## config.mk

```make
export PLATFORM = asap7
export DESIGN_NAME = mem_stage_flat
export DESIGN_NICKNAME = d
export VERILOG_FILES = /design/src/rtl/mem_stage_if.sv /design/src/rtl/mem_stage.sv /design/src/flat_wrapper.sv
export SDC_FILE = /design/constraint.sdc
export NUM_CORES = 1
export LEC_CHECK = 0
export ABC_CLOCK_PERIOD_IN_PS = 410
export BUFFER_PORTS_ARGS = -buffer_cell BUFx4_ASAP7_75t_R
export CAP_MARGIN = 20
export CORE_UTILIZATION = 45
export CORNER = BC
export CTS_CLUSTER_SIZE = 8
export DETAILED_ROUTE_END_ITERATION = 8
export GPL_ROUTABILITY_DRIVEN = 0
export PLACE_DENSITY = 0.78
export SYNTH_ARGS = -nofsm -noshare
export SYNTH_HDL_FRONTEND = slang
export SYNTH_SLANG_ARGS = --single-unit
```

## constraint.sdc

```tcl
# times in ps, capacitances in fF
create_clock -name clk -period 410 [get_ports clk]
set_clock_uncertainty 5 [all_clocks]
set_input_delay 20.5 -clock clk [delete_from_list [all_inputs] [get_ports clk]]
set_output_delay 20.5 -clock clk [all_outputs]
set_load 1 [all_outputs]
```

## src/rtl/mem_stage_if.sv

```systemverilog
// rtl/mem_stage_if.sv - data memory request/response bus between mem_stage and the data memory
interface mem_stage_if;
  logic        d_req;
  logic        d_we;
  logic [31:0] d_addr;
  logic [31:0] d_wdata;
  logic        d_ack;
  logic [31:0] d_rdata;

  modport master (output d_req, d_we, d_addr, d_wdata, input d_ack, d_rdata);
  modport slave  (input d_req, d_we, d_addr, d_wdata, output d_ack, d_rdata);
endinterface

```

## src/rtl/mem_stage.sv

```systemverilog
// rtl/mem_stage.sv - pipeline memory stage: issues data memory accesses and registers writeback fields
module mem_stage (
  input  logic               clk,
  input  logic               reset_n,
  input  logic               in_valid,
  input  logic signed [31:0] res,
  input  logic signed [31:0] store_data,
  input  logic               load,
  input  logic               store,
  input  logic               enable_reg,
  input  logic signed [4:0]  Rd,
  input  logic [31:0]        pc_val,
  input  logic               link,
  input  logic               set,
  input  logic               condition,
  output logic               stall,
  mem_stage_if.master        dmem,
  output logic [31:0]        res_o,
  output logic [31:0]        d_data_read_s,
  output logic               read_word,
  output logic               enable_reg_o,
  output logic [4:0]         Rd_o,
  output logic [31:0]        pc_val_o,
  output logic               link_o,
  output logic               set_o,
  output logic               condition_o,
  output logic               align_err,
  output logic               timeout
);

  typedef enum logic {IDLE, ACCESS} state_t;

  state_t      state, state_nxt;
  logic [3:0]  wait_cnt;
  logic [31:0] d_data_q;

  // Copy of the instruction held while the memory is slow to answer
  logic [31:0] l_res, l_wdata, l_pc;
  logic [4:0]  l_rd;
  logic        l_we, l_load, l_en, l_link, l_set, l_cond;

  logic        mem_op, aligned, complete, abort, go_access;

  // Field sources: live inputs in IDLE, the latched copy once waiting in ACCESS
  logic [31:0] src_res, src_pc;
  logic [4:0]  src_rd;
  logic        src_load, src_en, src_link, src_set, src_cond;

  assign mem_op  = in_valid & condition & (load | store);
  assign aligned = (res[1:0] == 2'b00);

  assign src_res  = (state == ACCESS) ? l_res  : res;
  assign src_pc   = (state == ACCESS) ? l_pc   : pc_val;
  assign src_rd   = (state == ACCESS) ? l_rd   : Rd;
  assign src_load = (state == ACCESS) ? l_load : load;
  assign src_en   = (state == ACCESS) ? l_en   : enable_reg;
  assign src_link = (state == ACCESS) ? l_link : link;
  assign src_set  = (state == ACCESS) ? l_set  : set;
  assign src_cond = (state == ACCESS) ? l_cond : condition;

  // State register
  always_ff @(posedge clk or negedge reset_n) begin
    if (!reset_n) state <= IDLE;
    else          state <= state_nxt;
  end

  // Next state, memory request and stall; load wins when load and store are both set
  always_comb begin
    state_nxt     = state;
    dmem.d_req    = 1'b0;
    dmem.d_we     = 1'b0;
    dmem.d_addr   = res;
    dmem.d_wdata  = store_data;
    stall         = 1'b0;
    complete      = 1'b0;
    abort         = 1'b0;
    go_access     = 1'b0;
    if (state == IDLE) begin
      if (mem_op && aligned) begin
        dmem.d_req = reset_n;
        dmem.d_we  = reset_n & ~load;
        if (dmem.d_ack) begin
          complete = 1'b1;
        end else begin
          go_access = 1'b1;
          state_nxt = ACCESS;
        end
      end
    end else begin
      dmem.d_req   = 1'b1;
      dmem.d_we    = l_we;
      dmem.d_addr  = l_res;
      dmem.d_wdata = l_wdata;
      if (dmem.d_ack) begin
        complete  = 1'b1;
        state_nxt = IDLE;
      end else if (wait_cnt == 4'hF) begin
        abort     = 1'b1;
        state_nxt = IDLE;
      end else begin
        stall = 1'b1;
      end
    end
  end

  // Latched request copy, wait counter and the registered writeback fields
  always_ff @(posedge clk or negedge reset_n) begin
    if (!reset_n) begin
      wait_cnt      <= '0;
      d_data_q      <= '0;
      l_res         <= '0;
      l_wdata       <= '0;
      l_pc          <= '0;
      l_rd          <= '0;
      l_we          <= 1'b0;
      l_load        <= 1'b0;
      l_en          <= 1'b0;
      l_link        <= 1'b0;
      l_set         <= 1'b0;
      l_cond        <= 1'b0;
      res_o         <= '0;
      d_data_read_s <= '0;
      read_word     <= 1'b0;
      enable_reg_o  <= 1'b0;
      Rd_o          <= '0;
      pc_val_o      <= '0;
      link_o        <= 1'b0;
      set_o         <= 1'b0;
      condition_o   <= 1'b0;
      align_err     <= 1'b0;
      timeout       <= 1'b0;
    end else begin
      align_err <= 1'b0;
      timeout   <= 1'b0;

      // Load data trails read_word by one edge to line up with writeback's select
      if (read_word) d_data_read_s <= d_data_q;

      if (go_access) begin
        wait_cnt <= '0;
        l_res    <= res;
        l_wdata  <= store_data;
        l_pc     <= pc_val;
        l_rd     <= Rd;
        l_we     <= ~load;
        l_load   <= load;
        l_en     <= enable_reg;
        l_link   <= link;
        l_set    <= set;
        l_cond   <= condition;
      end else if (stall) begin
        wait_cnt <= wait_cnt + 4'd1;
      end

      if (complete || (state == IDLE && in_valid && !(mem_op && aligned))) begin
        res_o        <= src_res;
        Rd_o         <= src_rd;
        pc_val_o     <= src_pc;
        link_o       <= src_link;
        set_o        <= src_set;
        condition_o  <= src_cond;
        enable_reg_o <= src_en & ~(mem_op & ~aligned & (state == IDLE));
        read_word    <= complete & src_load;
        align_err    <= (state == IDLE) & mem_op & ~aligned;
        if (complete && src_load) d_data_q <= dmem.d_rdata;
      end else begin
        enable_reg_o <= 1'b0;
        read_word    <= 1'b0;
        link_o       <= 1'b0;
        set_o        <= 1'b0;
        condition_o  <= 1'b0;
        timeout      <= abort;
      end
    end
  end

endmodule

```

## src/flat_wrapper.sv

```systemverilog
// flat-port wrapper written by rule: the top's interface ports become plain ports
module mem_stage_flat 
  (clk, reset_n, in_valid, res, store_data, load, store, enable_reg, Rd, pc_val, link, set, condition, stall, res_o, d_data_read_s, read_word, enable_reg_o, Rd_o, pc_val_o, link_o, set_o, condition_o, align_err, timeout, dmem_d_req, dmem_d_we, dmem_d_addr, dmem_d_wdata, dmem_d_ack, dmem_d_rdata);
  mem_stage_if dmem_i ();
  input  logic clk;
  input  logic reset_n;
  input  logic in_valid;
  input  logic signed [31:0] res;
  input  logic signed [31:0] store_data;
  input  logic load;
  input  logic store;
  input  logic enable_reg;
  input  logic signed [4:0] Rd;
  input  logic [31:0] pc_val;
  input  logic link;
  input  logic set;
  input  logic condition;
  output logic stall;
  output logic [31:0] res_o;
  output logic [31:0] d_data_read_s;
  output logic read_word;
  output logic enable_reg_o;
  output logic [4:0] Rd_o;
  output logic [31:0] pc_val_o;
  output logic link_o;
  output logic set_o;
  output logic condition_o;
  output logic align_err;
  output logic timeout;
  output wire logic [$bits(dmem_i.d_req)-1:0] dmem_d_req;
  output wire logic [$bits(dmem_i.d_we)-1:0] dmem_d_we;
  output wire logic [$bits(dmem_i.d_addr)-1:0] dmem_d_addr;
  output wire logic [$bits(dmem_i.d_wdata)-1:0] dmem_d_wdata;
  input wire logic [$bits(dmem_i.d_ack)-1:0] dmem_d_ack;
  input wire logic [$bits(dmem_i.d_rdata)-1:0] dmem_d_rdata;
  assign dmem_d_req = dmem_i.d_req;
  assign dmem_d_we = dmem_i.d_we;
  assign dmem_d_addr = dmem_i.d_addr;
  assign dmem_d_wdata = dmem_i.d_wdata;
  assign dmem_i.d_ack = dmem_d_ack;
  assign dmem_i.d_rdata = dmem_d_rdata;
  mem_stage u_core (.clk(clk), .reset_n(reset_n), .in_valid(in_valid), .res(res), .store_data(store_data), .load(load), .store(store), .enable_reg(enable_reg), .Rd(Rd), .pc_val(pc_val), .link(link), .set(set), .condition(condition), .stall(stall), .dmem(dmem_i), .res_o(res_o), .d_data_read_s(d_data_read_s), .read_word(read_word), .enable_reg_o(enable_reg_o), .Rd_o(Rd_o), .pc_val_o(pc_val_o), .link_o(link_o), .set_o(set_o), .condition_o(condition_o), .align_err(align_err), .timeout(timeout));
endmodule
```

# Yosys cells after proc, flatten, opt, wreduce, memory -nomap -nowiden

Cells that the tools add are included.

Register bits after elaboration: 252
Output and inout port bits: 175
Logic and storage cells: 84

Add/sub/neg operators: 1
Bitwise logic cells: 14
Multiplexer cells: 35
Eq/ne operators: 1
Reduce and logical (&&, ||, !) cells: 9

Operators with widths:

| kind                                                           | number |
|---|---|
| 32-bit two-way mux                                             | 3 |
| 1-bit two-way mux                                              | 29 |
| 1-bit AND                                                      | 9 |
| 4-bit two-way mux                                              | 2 |
| 5-bit two-way mux                                              | 1 |
| 4-bit by 1-bit adder with 4-bit output (second input constant) | 1 |
| 4-bit == test (second input constant)                          | 1 |
| 1-bit logical AND                                              | 4 |
| 1-bit NOT                                                      | 4 |
| 2-bit zero test                                                | 1 |
| 2-bit AND reduction                                            | 1 |
| 2-bit nonzero test                                             | 1 |
| 1-bit zero test                                                | 1 |
| 1-bit logical OR                                               | 1 |
| 1-bit bitwise OR                                               | 1 |

# Logic depth before layout (Yosys ltp)

Gate-level depths: netlist of run 1.

Word-level depth: 7
Mapped depth: 7
Gate-level depth less buffers: 4

# Worst setup path before layout of run 1

OpenSTA, ideal clock, no wires.

Path type: register -> output
Start: register u_core.state
End: output dmem_d_we
Cell stages (with the launch flop): 7
Setup slack: 219.9 ps
Buffers on the path: 3
Arrival: 164.6 ps
Path through: DFFASRHQNx1 BUFx3 BUFx2 BUFx2 INVx1 AO21x1 OA21x2

Word-level cells in the longest chain between the ends: 1

RTL lines:

| item                   | line               | RTL |
|---|---|---|
| from (decl)            | mem_stage.sv:33    | `state_t state, state_nxt;` |
| from (signal assigned) | mem_stage.sv:64    | `else state <= state_nxt;` |
| 1-bit two-way mux      | mem_stage.sv:78    | `if (state == IDLE) begin` |
| to (decl)              | flat_wrapper.sv:31 | `output wire logic [$bits(dmem_i.d_we)-1:0] dmem_d_we;` |

Every way passes these cells.

# Worst setup path in the final report of run 1

Start: register u_core.state
End: output dmem_d_wdata[18]

Word-level cells in the longest chain between the ends: 1

RTL lines:

| item               | line               | RTL |
|---|---|---|
| 32-bit two-way mux | mem_stage.sv:78    |  |
| to (decl)          | flat_wrapper.sv:33 | `output wire logic [$bits(dmem_i.d_wdata)-1:0] dmem_d_wdata;` |

Every way passes these cells.

==> impl_metrics.yaml, run 1 <==
setup_path:
  crit_required_ps: 385
  cp.arrival_ps: 342
  cp_top_family: "flip-flops"
  worstPathCellList: "BUFx6f -> NOR2x1 -> AO21x1 -> BUFx4"
  crit_fanout: 122
  path_class: "register to output port"
  crit_path_top_delay_cell: "DFFASRHQNx1"
  critPathLaunchType: "register"
  cpPeakStageDelay_ps: 65
  end_kind: "output port"
  crit_buf_inv: 2
cts:
  cts-htree-levels: 2
  cts_buffer_depth: 3
  cts.sinks: 252
  tritoncts: "done"
  clkTransAtPathRegs_ps: 11
  cts_setup_buffers: 0
  numCtsBuffers: 37
  clock_latency_ps: 70
  clockRootBuffer: "BUFx4"
floorplanning:
  core-area_um2: 383
  die_area_um2: 473
  start_util: 0.458
  io_pins: 318
  die-height_um: 21.7
  rows: 72
  die_w_um: 21.7
worst_hold_path:
  hold_class: "primary input to register"
sta:
  min_period_ps: 368
  slew_headroom: 0.0727
  drv_slew: 0
  hold_viol_final: 0
  period_share: 0.897
  rsz0062_at_grt: "no"
  tightest_slew_ps: 297
  setup_violations: 0
  max_freq_ghz: 2.72
  fin_hold_ws_ps: 5.20
  setup_tns_ps: 0
global_routing:
  grt_pass1_vias: 14200
  gr-usage-m2: 0.247
  grt_max_degree: 123
  grtUsageTotal: 0.116
  grt_pass1_wl_um: 7250
  m3_usage: 0.236
  grt.m4_usage: 0.0540
  grt-busiest-layer: "M2"
  gr-total-overflow: 0
routing:
  drc: 0
  wl_m2_um: 1530
  vias: 16000
  wirelength_um: 5010
  dr_wl_m4_um: 764
  drt-initial-drc-count: 333
  wl_m3_um: 2510
  vias_per_cell: 6.55
  drt_pre_antenna_iters: 4
  final_antenna_net_count: 0
  wire_per_inst_um: 2.05
logic_synthesis:
  synth_area_um2: 175
  async_flop_share: 1.00
  synth-main-ff-cell: "DFFASRHQNx1"
  synth-warning-count: 1
  ys_seq_elements: 252
  yosysSeqAreaShare: 0.545
  synth.distinct_cells: 28
  syn_inst: 1208
  syn_area_per_cell_um2: 0.145
power_and_ir_drop:
  clock_power_share: 0.220
  p_leak_nw: 131
  p_sw_uw: 920
  irDropWorstVdd_mv: 3.57
  p_int_mw: 2.25
  comb_power_share: 0.359
  switching_share: 0.290
  pwr-share-seq: 0.421
  powerDensity_nw_per_um2: 12000
placement:
  dp_hpwl_um: 2820
  io_buffers: 317
run:
  drv_cap: 0
run_status:
  outcome: "finished, final reports clean"
cells_and_area:
  final_nets: 2441
  area_delta_synth_final_pct: 50.8
  drive_above_1_share: 0.455
  antenna_cells: 0
path summary, 6_finish.rpt:
check,to,start,slack (ps),cells past startpoint
worst max-delay path,dmem_d_wdata[18],u_core.state,42,4
worst min-delay path,u_core.l_load,load,5,6
worst max register to register,u_core.d_data_q[30],u_core.state,114,5
worst min register to register,u_core.l_load,u_core.l_load,33,1
max in group asynchronous,u_core.l_res[23],reset_n,320,5
min in group asynchronous,u_core.d_data_read_s[27],reset_n,10,5
timing repair:
action                                 4_1_cts  5_1_grt
resized for setup                            0        0
endpoints found under the hold margin      254      161
hold buffers                               379      175
registers in the layout (all words and copies together) (netlist names), 32 cells and up:
| signal | cells |
|---|---|
| u_core.l_res | 32 |
| u_core.res_o | 32 |
| u_core.pc_val_o | 32 |
| u_core.l_wdata | 32 |
| u_core.d_data_q | 32 |
| u_core.d_data_read_s | 32 |
| u_core.l_pc | 32 |
stage by stage:
| step | total power [mW] | setup WS (ps) | instance area, um2 | instances | utilization |
|---|---|---|---|---|---|
| floorplan | 1.89 | 220 | 186 | 1459 | - |
| detailed placement | 2.21 | 143 | 218 | 1849 | 0.569 |
| finish | 3.17 | 42.2 | 265 | 2441 | 0.690 |
| CTS | 3.09 | 91.3 | 252 | 2266 | 0.657 |
| global placement | 2.20 | 147 | 218 | 1849 | 0.569 |
| global route | 3.26 | 49.0 | 265 | 2441 | 0.690 |
cell families after synthesis:
logic type	count (synthesis)	synth area share
simple gates	339	0.172
other cells	1	0.000249
flops	252	0.545
buf+inv	234	0.0759
xor+xnor	1	0.000914
compound gates	381	0.207
layout by cell type (no fill, tap or decap):
cell type | Yosys | final
OR4x1 | 4 | 3
BUFx5 | 0 | 1
XOR2x2 | 1 | 1
NOR3x1 | 1 | 1
OAI21x1 | 1 | 1
AOI21x1 | 39 | 39
AND2x2 | 3 | 3
OR4x2 | 1 | 2
NOR2x1 | 170 | 170
AND4x2 | 0 | 1
BUFx3 | 15 | 5
AND3x1 | 73 | 73
AOI211x1 | 1 | 1
TIEHIx1 | 1 | 252
INVx1 | 149 | 149
OR2x2 | 3 | 3
INVx3 | 0 | 1
AO21x1 | 229 | 229
OA211x2 | 2 | 2
BUFx2 | 64 | 554
NAND2x2 | 2 | 2
BUFx8 | 0 | 32
OA21x2 | 108 | 108
AO221x1 | 1 | 1
NAND2x1 | 76 | 76
NAND3x1 | 2 | 2
BUFx4 | 0 | 321
OR5x1 | 1 | 1
BUFx6f | 4 | 9
DFFASRHQNx1 | 252 | 252
OR3x1 | 2 | 2
metal layers:
metal	part of all wire	vias to the layer above
M7	0	-
M6	0.00040	0
M5	0.040	2
M4	0.15	226
M3	0.50	1465
M2	0.31	8497
M1	-	5793
final cells by class:
type                    instances  area (um2)
fillers                      1555         119
flip-flops and latches        252        95.5
repair buffers                885        74.5
multi-input cells             721        66.6
tie cells                     252        11.0
inverters                     149        6.52
clock buffers                  37        6.11
well taps                     144        4.20
clock inverters                 1      0.0729
cell usage after synthesis (3+ instances only):
master / number / area share
DFFASRHQNx1: 252 / 0.54
NAND2x1: 76 / 0.038
BUFx2: 64 / 0.027
OR2x2: 3 / 0.0015
OR4x1: 4 / 0.0023
NOR2x1: 170 / 0.085
AND3x1: 73 / 0.036
INVx1: 149 / 0.037
OA21x2: 108 / 0.063
BUFx3: 15 / 0.0075
BUFx6f: 4 / 0.0033
AOI21x1: 39 / 0.026
AO21x1: 229 / 0.11
AND2x2: 3 / 0.0015
tightest hold or removal path, cell delays in order:
cell	delay [ps]
BUFx2	11
BUFx4	19
BUFx2	14
NAND2x1	7
BUFx2	14
OAI21x1	5
power by group through the flow:
stage	combinational, mW	clock [mW]	sequential, mW
after floorplan	0.570	0	1.32
after global placement	0.864	0	1.34
after detailed placement	0.874	0	1.34
after CTS	1.07	0.700	1.33
after global routing	1.18	0.732	1.34
final	1.14	0.699	1.33
Note: power is estimated with default switching activity, not from simulation.
==> inputs of run 2 (changes only) <==
--- a/config.mk
+++ b/config.mk
@@ -14,6 +14,8 @@
 export DETAILED_ROUTE_END_ITERATION = 8
 export GPL_ROUTABILITY_DRIVEN = 0
 export PLACE_DENSITY = 0.78
+export RECOVER_POWER = 100
+export REMOVE_ABC_BUFFERS = 1
 export SYNTH_ARGS = -nofsm -noshare
 export SYNTH_HDL_FRONTEND = slang
 export SYNTH_SLANG_ARGS = --single-unit
==> run 2 against run 1 <==
Effect of this change: the flow now finishes with violations (capacitance limit, slew limit); first-iteration DRC count increased by 3.3%; total power about the same; clock power increased by 0.6%; flip-flop and latch count unchanged; routed wire length decreased by 2.4%; global-route usage decreased by 0.40 points.
==> impl_metrics.yaml, run 2 (synthesis gave the netlist of run 1 again) <==
sta:
  rsz0062_at_grt: "no"
  min_period_ps: 366
  hold_viol_final: 0
  period_share: 0.892
  tightest_slew_ps: 510
  drv_slew: 231
  setup_violations: 0
  max_freq_ghz: 2.73
  slew_headroom: -0.593
  fin_hold_ws_ps: 3.22
cells_and_area:
  drive_above_1_share: 0.451
  final_core_util: 0.686
  antenna_cells: 0
  final_nets: 2427
  final_cell_mix: "BUFx2, BUFx4, DFFASRHQNx1, TIEHIx1, AO21x1"
  seqCellArea_um2: 95.5
  final_common_cell: "BUFx2"
  multiInputGateArea_um2: 66.5
  area_delta_synth_final_pct: 49.8
  fillCellCount: 1597
  finish.instance_area_um2: 263
cts:
  cts_buffer_depth: 3
  hold_buffers: 379
  clkTransAtPathRegs_ps: 11
  clockRootBuffer: "BUFx4"
  clock_latency_ps: 69
  tritoncts: "done"
  cts.sinks: 252
  numCtsBuffers: 37
  cts-htree-levels: 2
  cts_setup_buffers: 0
  cts_resized: 0
placement:
  io_buffers: 317
  placed_area_um2: 218
  dp_hpwl_um: 2800
power_and_ir_drop:
  p_sw_uw: 922
  pwr-share-seq: 0.422
  clock_power_share: 0.222
  p_total_mw: 3.17
  comb_power_share: 0.357
  p_int_mw: 2.25
  p_leak_nw: 130
  switching_share: 0.291
  irDropWorstVdd_mv: 4.08
  powerDensity_nw_per_um2: 12100
floorplanning:
  io_pins: 318
  rows: 72
  core-area_um2: 383
  start_util: 0.458
  die-height_um: 21.7
  die_area_um2: 473
  die_w_um: 21.7
setup_path:
  cp.arrival_ps: 340
  endpoint: "dmem_d_wdata[9]"
  critPathLaunchType: "register"
  regToRegStartpoint: "u_core.state"
  end_kind: "output port"
  crit_fanout: 97
  path_class: "register to output port"
  cp-startpoint: "u_core.state"
  worstRegToRegCells: 5
  crit_required_ps: 385
  worst_r2r_endpoint: "u_core.l_pc[29]"
  r2r_slack_ps: 49
global_routing:
  gr-total-overflow: 0
  grt_pass1_wl_um: 7020
  grt_pass1_vias: 14200
  grt_max_degree: 127
  grtUsageTotal: 0.112
routing:
  drc: 0
  wirelength_um: 4890
  drt-initial-drc-count: 344
  final_antenna_net_count: 0
  drt_pre_antenna_iters: 4
  vias_per_cell: 6.48
  vias: 15700
  wire_per_inst_um: 2.01
run:
  drv_cap: 2
run_status:
  outcome: "complete, but fails checks"
  violations: "capacitance limit, slew limit"
worst_hold_path:
  hold_class: "primary input to register"
-- run 2: cell type report --
cell class / count / share of cell area
clock inverter: 1 / 0.000277
sequential: 252 / 0.363
tap: 144 / 0.0160
timing repair buffer: 871 / 0.277
multi-input combinational: 721 / 0.253
clock buffer: 37 / 0.0232
tie: 252 / 0.0419
inverter: 149 / 0.0248
-- run 2: worst min path at each step --
stage	from	endpoint	slack, ps	cells after the start
after floorplan	reset_n	u_core.Rd_o[0]	-1	0
after global placement	reset_n	u_core.l_wdata[2]	21	1
after detailed placement	reset_n	u_core.l_wdata[28]	21	1
after CTS	res[30]	u_core.l_res[30]	-35	2
after global routing	res[7]	u_core.l_res[7]	-0.01	5
final	pc_val[23]	u_core.l_pc[23]	3	5
-- run 2: routing by layer --
| metal | wire length (um) | vias up | GRT usage |
|---|---|---|---|
| M1 | - | 5765 | - |
| M2 | 1490 | 8395 | 0.230 |
| M3 | 2560 | 1294 | 0.239 |
| M4 | 600 | 262 | 0.0429 |
| M5 | 236 | 4 | 0.0356 |
| M6 | 1 | 0 | 0 |
| M7 | 0 | - | 0 |
-- run 2: critical path: stages, from the launching register on --
cell,delay [ps]
DFFASRHQNx1,62
BUFx6f,28
BUFx2,81
NOR2x1,22
AO21x1,21
BUFx4,20
-- run 2: power groups by stage --
stage	Sequential (mW)	Combinational, mW	Clock [mW]
2_1_floorplan	1.33	0.595	0
3_3_place_gp	1.34	0.866	0
4_1_cts	1.33	1.07	0.702
6_report	1.34	1.13	0.703
5_1_grt	1.35	1.17	0.736
3_5_place_dp	1.34	0.877	0
-- run 2: stage by stage --
step / setup slack (ps) / std cells / TNS, ps
floorplan: -863 / 1374 / -173349
global placement: 150 / 1854 / 0
detailed placement: 149 / 1854 / 0
CTS: 70.5 / 2271 / 0
global route: 30.9 / 2427 / 0
finish: 44.2 / 2427 / 0
